--- config.mk ---
export PLATFORM = ihp-sg13g2
export DESIGN_NAME = fetch_queue_flat
export DESIGN_NICKNAME = d
export VERILOG_FILES = /design/src/rtl/fetch_queue_if.sv /design/src/rtl/fetch_queue.sv /design/src/flat_wrapper.sv
export SDC_FILE = /design/constraint.sdc
export NUM_CORES = 1
export LEC_CHECK = 0
export BUFFER_PORTS_ARGS = -buffer_cell sg13g2_buf_2
export CORE_MARGIN = 30
export CORE_UTILIZATION = 32
export DETAILED_ROUTE_END_ITERATION = 12
export PLACE_DENSITY_LB_ADDON = 0.25
export SLEW_MARGIN = 20
export SYNTH_ARGS = -nofsm -noshare
export SYNTH_HDL_FRONTEND = slang
export SYNTH_SLANG_ARGS = --single-unit
export TNS_END_PERCENT = 20
--- constraint.sdc ---
create_clock -name clk -period 3.2 [get_ports clk]
set_input_delay 0.64 -clock clk [delete_from_list [all_inputs] [get_ports clk]]
set_output_delay 0.64 -clock clk [all_outputs]
set_load 0.01 [all_outputs]
--- src/rtl/fetch_queue_if.sv ---
// Interface bundling the instruction memory port, the redirect input and the decode-side handshake.
interface fetch_queue_if #(
    parameter int DEPTH = 4
);
    localparam int CW = $clog2(DEPTH) + 1;

    logic [31:0]   imem_addr;
    logic [31:0]   imem_rdata;
    logic          redirect;
    logic [31:0]   redirect_pc;
    logic          deq_ready;
    logic          deq_valid;
    logic [31:0]   deq_inst;
    logic [31:0]   deq_pc;
    logic [31:0]   deq_pc4;
    logic [CW-1:0] count;

    modport slave (
        input  imem_rdata, redirect, redirect_pc, deq_ready,
        output imem_addr, deq_valid, deq_inst, deq_pc, deq_pc4, count
    );

    modport master (
        output imem_rdata, redirect, redirect_pc, deq_ready,
        input  imem_addr, deq_valid, deq_inst, deq_pc, deq_pc4, count
    );
endinterface

--- src/rtl/fetch_queue.sv ---
// Instruction prefetch queue: owns the fetch PC, buffers fetched words in a circular
// FIFO and presents the oldest one to decode; a redirect flushes and restarts fetch.
module fetch_queue #(
    parameter int          DEPTH    = 4,
    parameter logic [31:0] RESET_PC = 32'h0000_0000
) (
    input  logic          clk,
    input  logic          rst,
    fetch_queue_if.slave  bus
);
    localparam int PW = $clog2(DEPTH);
    localparam int CW = PW + 1;
    localparam logic [CW-1:0] DEPTH_C = CW'(DEPTH);
    localparam logic [31:0]   NOP     = 32'h0000_0013;

    logic [31:0]   fetch_pc;
    logic [PW-1:0] wr_ptr;
    logic [PW-1:0] rd_ptr;
    logic [CW-1:0] count;
    logic [31:0]   mem_inst [DEPTH];
    logic [31:0]   mem_pc   [DEPTH];

    logic deq_valid;
    logic deq_fire;
    logic full;
    logic enq;

    assign deq_valid = (count != '0);
    assign deq_fire  = deq_valid & bus.deq_ready;
    assign full      = (count == DEPTH_C);
    assign enq       = ~bus.redirect & (~full | deq_fire);

    always_ff @(posedge clk or posedge rst) begin
        if (rst) begin
            fetch_pc <= RESET_PC;
            wr_ptr   <= '0;
            rd_ptr   <= '0;
            count    <= '0;
        end else if (bus.redirect) begin
            fetch_pc <= {bus.redirect_pc[31:2], 2'b00};
            wr_ptr   <= '0;
            rd_ptr   <= '0;
            count    <= '0;
        end else begin
            if (enq) begin
                wr_ptr   <= wr_ptr + PW'(1);
                fetch_pc <= fetch_pc + 32'd4;
            end
            if (deq_fire) begin
                rd_ptr <= rd_ptr + PW'(1);
            end
            case ({enq, deq_fire})
                2'b10:   count <= count + CW'(1);
                2'b01:   count <= count - CW'(1);
                default: count <= count;
            endcase
        end
    end

    // Storage is never cleared; count alone decides which entries are live.
    always_ff @(posedge clk) begin
        if (enq) begin
            mem_inst[wr_ptr] <= bus.imem_rdata;
            mem_pc[wr_ptr]   <= fetch_pc;
        end
    end

    assign bus.imem_addr = fetch_pc;
    assign bus.count     = count;
    assign bus.deq_valid = deq_valid;
    assign bus.deq_inst  = deq_valid ? mem_inst[rd_ptr] : NOP;
    assign bus.deq_pc    = deq_valid ? mem_pc[rd_ptr] : 32'd0;
    assign bus.deq_pc4   = deq_valid ? (mem_pc[rd_ptr] + 32'd4) : 32'd0;
endmodule

--- src/flat_wrapper.sv ---
// flat-port wrapper written by rule: the top's interface ports become plain ports
module fetch_queue_flat 
#(
    parameter int          DEPTH    = 4,
    parameter logic [31:0] RESET_PC = 32'h0000_0000
)
  (clk, rst, bus_imem_rdata, bus_redirect, bus_redirect_pc, bus_deq_ready, bus_imem_addr, bus_deq_valid, bus_deq_inst, bus_deq_pc, bus_deq_pc4, bus_count);
  fetch_queue_if #(.DEPTH(DEPTH)) bus_i ();
  input  logic clk;
  input  logic rst;
  input wire logic [$bits(bus_i.imem_rdata)-1:0] bus_imem_rdata;
  input wire logic [$bits(bus_i.redirect)-1:0] bus_redirect;
  input wire logic [$bits(bus_i.redirect_pc)-1:0] bus_redirect_pc;
  input wire logic [$bits(bus_i.deq_ready)-1:0] bus_deq_ready;
  output wire logic [$bits(bus_i.imem_addr)-1:0] bus_imem_addr;
  output wire logic [$bits(bus_i.deq_valid)-1:0] bus_deq_valid;
  output wire logic [$bits(bus_i.deq_inst)-1:0] bus_deq_inst;
  output wire logic [$bits(bus_i.deq_pc)-1:0] bus_deq_pc;
  output wire logic [$bits(bus_i.deq_pc4)-1:0] bus_deq_pc4;
  output wire logic [$bits(bus_i.count)-1:0] bus_count;
  assign bus_i.imem_rdata = bus_imem_rdata;
  assign bus_i.redirect = bus_redirect;
  assign bus_i.redirect_pc = bus_redirect_pc;
  assign bus_i.deq_ready = bus_deq_ready;
  assign bus_imem_addr = bus_i.imem_addr;
  assign bus_deq_valid = bus_i.deq_valid;
  assign bus_deq_inst = bus_i.deq_inst;
  assign bus_deq_pc = bus_i.deq_pc;
  assign bus_deq_pc4 = bus_i.deq_pc4;
  assign bus_count = bus_i.count;
  fetch_queue #(.DEPTH(DEPTH), .RESET_PC(RESET_PC)) u_core (.clk(clk), .rst(rst), .bus(bus_i));
endmodule
### Word-level counts from Yosys, hierarchy flattened

Memories as Yosys holds them, arrays and structs flattened.
Index checks and enable logic that the tools add are counted.

| storage, ports and cells | value |
|---|---|
| input bits | 68 |
| word-level logic and storage cells | 37 |
| register bits | 39 |
| memories kept | 2 |
| output and inout bits | 132 |
| memory bits (writable) | 256 |

| cells by class | value |
|---|---|
| add/subtract/negate cells | 6 |
| equality and inequality tests | 3 |
| multiplexer cells | 13 |
| reduce and logical (&&, ||, !) cells | 4 |
| bitwise operators | 5 |

Memory list:

| name | words | bits a word | rd ports | clocked after memory_dff | wr ports | line | text |
|---|---|---|---|---|---|---|---|
| u_core.mem_inst | 4 | 32 | 1 | 0 | 1 | fetch_queue.sv:20 | `logic [31:0] mem_inst [DEPTH];` |
| u_core.mem_pc | 4 | 32 | 1 | 0 | 1 | fetch_queue.sv:21 | `logic [31:0] mem_pc [DEPTH];` |

Operators by type and width:

| cell | number |
|---|---|
| $mux 32 | 5 |
| $add 32x3->32 const B | 2 |
| $mux 2 | 4 |
| $pmux 3 s2 | 1 |
| $reduce_bool 3->1 | 2 |
| $add 2x1->2 const B | 2 |
| $reduce_bool 2->1 | 2 |
| $add 3x1->3 const B | 1 |
| $eq 3x3->1 const B | 1 |
| $mux 3 | 1 |
| $sub 3x1->3 const B | 1 |
| $and 1x1->1 | 2 |
| $eq 2x1->1 const B | 1 |
| $eq 2x2->1 const B | 1 |
| $mux 1 | 2 |
| $not 1->1 | 2 |
| $or 1x1->1 | 1 |

### Longest topological paths before layout

Gate-level depths: netlist of the first run.

| depth | value |
|---|---|
| word-level depth | 7 |
| depth in mapped cells | 10 |
| depth with buffers taken out | 6 |

### Least setup slack after synthesis of the first run

Ideal clock, no wire load.

| timing | value |
|---|---|
| path type | register to output |
| start point | register u_core.rd_ptr[0] |
| end point | output bus_deq_pc4[30] |
| slack | 1,058 ps |
| data required time | 2,560 ps |
| arrival time | 1,502 ps |
| path buffers | 2 |
| stages on the path, launching flop included | 9 |
| cells stage by stage | dfrbpq_1 -> buf_16 -> buf_16 -> mux4_1 -> nand4_1 -> nor4_2 -> nand4_1 -> or3_1 -> a21oi_2 |

| on the way | value |
|---|---|
| cells in the longest elaborated chain, start to end | 3 |

Ends and longest elaborated chain:

| item | line | text |
|---|---|---|
| start, declared | fetch_queue.sv:18 | `logic [PW-1:0] rd_ptr;` |
| start signal, assigned | fetch_queue.sv:50 | `rd_ptr <= rd_ptr + PW'(1);` |
| $mem_v2 4x32 | -- |  |
| $add 32x3->32 | fetch_queue.sv:73 | `assign bus.deq_pc4 = deq_valid ? (mem_pc[rd_ptr] + 32'd4) : 32'd0;` |
| $mux 32 | fetch_queue.sv:73 |  |
| end, declared | flat_wrapper.sv:19 | `output wire logic [$bits(bus_i.deq_pc4)-1:0] bus_deq_pc4;` |

No other way between the ends.

### Final worst setup path of the first run

| timing | value |
|---|---|
| start point | register u_core.rd_ptr[1] |
| end point | output bus_deq_pc4[24] |

The elaborated chain is that of the path after synthesis.

==> summary.txt, run 1 <==
Post-Place Worst Slack: 0.222 ns
Port bufs: 191
Top-count cell post-synth: dfrbpq_1
Tapcells: 0
Total track usage: 0.0577
CTS tree: built
Full die area: 116000 µm²
Slew headroom: 0.763
Avg Cell Area, Syn: 23.3 µm²
Final Setup Violations: 0
Slack of the critical path: 0.213 ns
CTS sink cnt: 285
CTS Hold Bufs: 0
Worst VDD drop: 5.06 mV
Critical R2R Capture: u_core.bus.imem_addr[29]
Clk buf depth: 3
Vias: 8895
Slowest cell delay on critical path: 0.29 ns
First-pass GRT wire length: 76200 µm
Status: complete, no violations
Slew @ Worst Pin: 0.594 ns
CTS root buf: buf_16
Reg2Reg Depth: 9
Die X: 340 µm
Skew-Pair Late Insertion Delay: 0.27 ns
Top post-synthesis cells by area: dfrbpq_1 (56%), mux2_1 (16%), mux4_1 (9.4%)
Syn Inst Count: 1074
Core Region: 77100 µm²
FP Rows: 73
Crit path max fanout: 8
F_max: 335 MHz
Synth top area share: 0.557
Arrival @ worst endpoint: 2.35 ns
Net total in the final layout: 1646
Worst setup startpoint: u_core.rd_ptr[1]
Vias/cell: 5.63
Final hold violations: 0
Setup TNS: 0 ns
Family with the most delay on the worst path: buffers and inverters
Post-route clock period utilization: 0.933
H-Tree Depth: 3
Post-route ant nets: 0
CTS buffer count: 45
Routed WL per cell: 32.9 µm
Post-synthesis register bit count: 285
Worst R2R Start: u_core.bus.imem_addr[2]
Post-Route WL: 52100 µm
GP Congestion: 0.546
Synthesized cell area: 25100 µm²
Hold slack: 0.282 ns
Starting Density: 0.325
Unrepaired setup endpoints after global routing: no
Pin count of the biggest net entering global routing: 9
Starting DRT DRC Count: 255
Crit Path Category: reg2out
Max-fanout violation count: 0
Die height: 340 µm
Antenna violations before repair: 0
CP endpoint kind: primary output
Required time worst endpoint: 2.56 ns
Startpoint Class: flip-flop
Leading cell types by count after synthesis: dfrbpq_1 (285), mux2_1 (227), buf_1 (94)
R2R setup slack: 1.30 ns
Setup crit end: bus_deq_pc4[24]
PwrDens: 386 nW/µm²
Critical Path Stages: 12
Sequential area share after synthesis: 0.557
CTS clk-pin slew, worst paths: 0.02 ns
P&R area growth vs syn: 23.3%
Vias in the first global route: 9904
# diodes: 0
P_leak: 3090 nW
Share of cells above drive strength 1: 0.165
Slowest CP cell: dfrbpq_1
Post-synth top flop: dfrbpq_1
Tmin final: 2.99 ns
Crit-path cells: buf_2 -> buf_1 -> mux4_1 -> nand3_1 -> nor3_2 -> buf_2 -> buf_1 -> buf_1 -> nand3_1 -> xor2_1 -> nor2_1 -> buf_2
Global route total overflow: 0
Worst Skew: 0.00485 ns
Post-synth top area cell: dfrbpq_1
Drt pass-1 iters: 4
YS warnings: 1
CP bufs+invs: 6
HP Class: reg2reg
Library cells used by synthesis: 31
# DRC: 0
I/O Pins: 200
Max-cap violation count: 0
HPWL Detailed: 40600 µm
Slew Viols, Final: 0
## per-layer routing
metal	wire length [µm]	vias to the layer above	track usage
Metal1	-	4807	-
Metal2	27000	4058	0.132
Metal3	24800	28	0.102
Metal4	207	2	0
Metal5	13	-	0
## worst min-delay path by stage
stage                                      end  cells past startpoint  slack, ns                 start
after floorplan           u_core.mem_pc[1][13]                      2       0.26  u_core.mem_pc[1][13]
after global placement    u_core.mem_pc[2][13]                      2       0.27  u_core.mem_pc[2][13]
after detailed placement  u_core.mem_pc[2][26]                      2       0.28  u_core.mem_pc[2][26]
after CTS                 u_core.mem_pc[2][26]                      2       0.28  u_core.mem_pc[2][26]
after global routing      u_core.mem_pc[2][26]                      2       0.30  u_core.mem_pc[2][26]
final                     u_core.mem_pc[2][26]                      2       0.28  u_core.mem_pc[2][26]
## metrics by stage
stage | utilization | cell area (µm²) | cells | total power [mW]
5_1_grt | 0.401 | 30900 | 1581 | 12.4
4_1_cts | 0.401 | 30900 | 1580 | 12.0
6_report | 0.401 | 30900 | 1581 | 11.9
3_5_place_dp | 0.371 | 28600 | 1529 | 8.65
2_1_floorplan | - | 26900 | 1326 | 7.93
3_3_place_gp | 0.371 | 28600 | 1529 | 8.61
## cells in the final DEF, fill, tap and decap left out
cell type | netlist | layout
a21o_1 | 1 | 1
a21oi_1 | 1 | 1
a21oi_2 | 1 | 1
and2_1 | 10 | 10
and4_1 | 3 | 3
buf_1 | 94 | 101
buf_16 | 2 | 49
buf_2 | 3 | 200
buf_4 | 1 | 7
buf_8 | 3 | 1
dfrbpq_1 | 285 | 284
dfrbpq_2 | 0 | 1
inv_1 | 13 | 13
mux2_1 | 227 | 227
mux4_1 | 62 | 62
nand2_1 | 72 | 72
nand2b_1 | 1 | 1
nand3_1 | 24 | 24
nand3b_1 | 2 | 2
nand4_1 | 10 | 10
nor2_1 | 49 | 49
nor2b_1 | 62 | 62
nor3_1 | 22 | 21
nor3_2 | 0 | 1
nor4_1 | 3 | 3
nor4_2 | 1 | 1
o21ai_1 | 52 | 52
or2_1 | 4 | 4
or3_1 | 2 | 2
tiehi | 1 | 248
tielo | 1 | 6
xnor2_1 | 33 | 33
xor2_1 | 29 | 29
## tightest hold or removal path, cell delays in order, from the launching register on
cell      delay [ns]
dfrbpq_1        0.17
nand2_1         0.04
o21ai_1         0.04
## power breakdown
part	total [mW]	internal [mW]	switching, mW
logic	1.98	1.15	0.826
clock network	3.35	2.25	1.10
registers	6.60	6.21	0.384
total	11.9	9.62	2.31
## repair_timing
item	in CTS	in global routing
setup endpoints to repair	8	6
gates resized for setup	4	0
setup buffers	1	1
hold endpoints to repair	0	0
pin swaps	2	1
## layout make-up
cell class | count | area [µm²]
Sequential cell | 285 | 14000
Timing Repair Buffer | 308 | 2650
Multi-Input combinational cell | 671 | 10100
Clock buffer | 50 | 2250
Tie cell | 254 | 1840
Inverter | 13 | 70.8
Fill cell | 4600 | 46200
## state kept, by name (all words and copies together) (netlist names)
register / count
u_core.wr_ptr: 2
u_core.rd_ptr: 2
u_core.mem_inst: 128
u_core.bus.count: 3
u_core.bus.imem_addr: 30
u_core.mem_pc: 120
## cell families (layout without fill, tap and decap cells)
family / after synthesis / after routing / synth area share
other: 2 / 254 / 0.000579
DFF: 285 / 285 / 0.557
buffers and inverters: 116 / 371 / 0.0381
xor gates and xnor gates: 62 / 62 / 0.0359
muxes: 289 / 289 / 0.258
AOI/OAI and AO/OA: 55 / 55 / 0.0203
and+or+nand+nor: 265 / 265 / 0.0898
Note: power is estimated with default switching activity, not from simulation.
==> inputs of run 2 (changes only) <==
Settings changed: ABC_AREA from default to 1.
==> summary.txt, run 2 <==
Status: finished, violations left
Failing checks: setup timing
Post-route ant nets: 0
Port bufs: 191
GRT busiest layer: Metal2
# diodes: 0
Crit path max fanout: 8
CTS buffer count: 45
Register with the most flip-flops: u_core.mem_inst
Mux cell area share after synthesis: 0.000704
Vias/cell: 5.40
Global route total overflow: 0
Net total in the final layout: 2451
Max reg flops: 128
WL Metal2: 33600 µm
Post-synthesis simple-gate area fraction: 0.216
Die X: 344 µm
Crit Path Category: reg2out
Top post-synthesis cells by area: dfrbpq_1 (54%), nand2_1 (11%), o21ai_1 (11%)
Sequential area share after synthesis: 0.542
H-Tree Depth: 3
Metal4 usage: 0.000144
Post-route clock period utilization: 1.08
First-pass GRT wire length: 90800 µm
Syn Inst Count: 1744
GP Congestion: 0.527
Post-Route WL: 60300 µm
I/O Pins: 200
Library cells used by synthesis: 31
HP Class: reg2reg
Arrival @ worst endpoint: 2.82 ns
F_max: 289 MHz
Largest family of logic cells by synthesized area: simple AND/OR/NAND/NOR gates
Slack of the critical path: -0.260 ns
Skew-Pair Late Insertion Delay: 0.28 ns
Final Core Density: 0.410
Avg Cell Area, Syn: 14.8 µm²
Metal4 routed WL: 809 µm
Commonest non-fill, non-tap cells in the layout: nand2_1 (398), o21ai_1 (325), dfrbpq_1 (284), tiehi (248), buf_1 (239)
Starting Density: 0.321
CTS sink cnt: 285
Clk buf depth: 3
Setup TNS: -1.80 ns
FP Rows: 75
Full die area: 118000 µm²
Tmin final: 3.46 ns
Hold slack: 0.285 ns
Slowest cell delay on critical path: 0.19 ns
Unrepaired setup endpoints after global routing: yes
Synth top area share: 0.542
Final Setup Violations: 11
DR WL Metal3: 25900 µm
Slew @ Worst Pin: 0.562 ns
Vias in the first global route: 13400
Drt pass-1 iters: 4
Pin count of the biggest net entering global routing: 9
Post-synthesis register bit count: 285
Max-fanout violation count: 0
Final hold violations: 0
Slew Viols, Final: 0
Routed WL per cell: 25.3 µm
Startpoint Class: flip-flop
Post-synth top area cell: dfrbpq_1
Total track usage: 0.0655
P&R area growth vs syn: 27.8%
Synthesized cell area: 25800 µm²
Fill count: 5133
Crit-path most repeated cell: buf_1
Share of cells above drive strength 1: 0.132
CTS root buf: buf_16
Required time worst endpoint: 2.56 ns
Tapcells: 0
Core Region: 80300 µm²
YS warnings: 1
Xor/xnor cell area share of the yosys netlist: 0.00451
Top-count cell post-synth: nand2_1
# DRC: 0
Leading cell types by count after synthesis: nand2_1 (408), o21ai_1 (325), dfrbpq_1 (285)
Design Power: 13.3 mW
Post-Place Worst Slack: -0.171 ns
P_leak: 3110 nW
Commonest non-fill, non-tap cell in the layout: nand2_1
Max-cap violation count: 0
Vias: 12900
Die height: 344 µm
Post-synth top flop: dfrbpq_1
Antenna violations before repair: 0
Slew headroom: 0.776
Family with the most delay on the worst path: simple AND/OR/NAND/NOR gates
PwrDens: 405 nW/µm²
Starting DRT DRC Count: 518
HPWL Detailed: 47700 µm
Complex-gate fraction of the synthesized area: 0.166
Grt Metal2 use: 0.163
Worst Skew: 0.00761 ns
Slowest CP cell: dfrbpq_2
Metal3 global-route usage: 0.104
CTS tree: built
Worst VDD drop: 12.7 mV
CP endpoint kind: primary output
CTS clk-pin slew, worst paths: 0.03 ns
CP bufs+invs: 14
CTS Hold Bufs: 0
## run 2: final cells by class
class                      count  area, µm²  share of cell area
clock buffer                  50       2250              0.0682
inverter                     164        913              0.0277
multi-input combinational   1172      10100               0.306
sequential                   285      14000               0.424
tie                          254       1840              0.0560
timing repair buffer         461       3880               0.118
## run 2: cell families (layout without fill, tap and decap cells)
group                  Yosys count  after routing
XOR/XNOR                         8              8
flip-flops                     285            285
multiplexers                     1              1
AND/OR/NAND/NOR                698            698
other                            2            254
buffers and inverters          285            675
AO/OA/AOI/OAI                  465            465
## run 2: where the power goes
| part | internal [mW] | switching (mW) |
|---|---|---|
| Clock | 2.25 | 1.12 |
| Combinational | 1.26 | 1.92 |
| Sequential | 6.39 | 0.397 |
| Total | 9.90 | 3.43 |
## run 2: path summary, 6_finish.rpt
check	startpoint	endpoint	slack (ns)	depth (start not counted)
setup / recovery	u_core.rd_ptr[0]	bus_deq_pc4[23]	-0.26	28
hold / removal	u_core.mem_inst[1][3]	u_core.mem_inst[1][3]	0.28	2
setup reg to reg	u_core.bus.imem_addr[2]	u_core.bus.imem_addr[31]	0.11	17
hold reg to reg	u_core.mem_inst[1][3]	u_core.mem_inst[1][3]	0.28	2
max in group asynchronous	rst	u_core.bus.imem_addr[23]	1.96	4
min in group asynchronous	rst	u_core.bus.imem_addr[15]	0.69	2
## run 2: repair_timing
item,in CTS,in global routing
pin swaps,2,2
setup buffers,28,6
resized for setup,12,16
setup endpoints to repair,11,19
## run 2: metrics by stage
step	area, µm²	instances
finish	32900	2386
CTS	32800	2380
global placement	30300	2301
global route	32900	2386
detailed placement	30300	2302
floorplan	27600	1996
## run 2: worst reg2reg max path, stage delays in order, from the launching register on
cell      delay, ns
dfrbpq_1       0.22
nand2_2        0.11
nor3_2         0.13
nand4_1        0.22
nor3_2         0.21
nand4_1        0.29
nor3_2         0.19
nand4_1        0.29
nor3_2         0.18
nand4_1        0.27
nor3_2         0.16
nand3_1        0.23
nor3_2         0.18
nand2_2        0.09
nand2_2        0.04
nand3_1        0.08
nand2_1        0.06
nand2_2        0.04
## run 2: routing by layer
layer | vias up | share of wire
Metal2 | 5796 | 0.56
Metal4 | 2 | 0.013
Metal3 | 118 | 0.43
Metal1 | 6957 | -
Metal5 | - | 0.000033
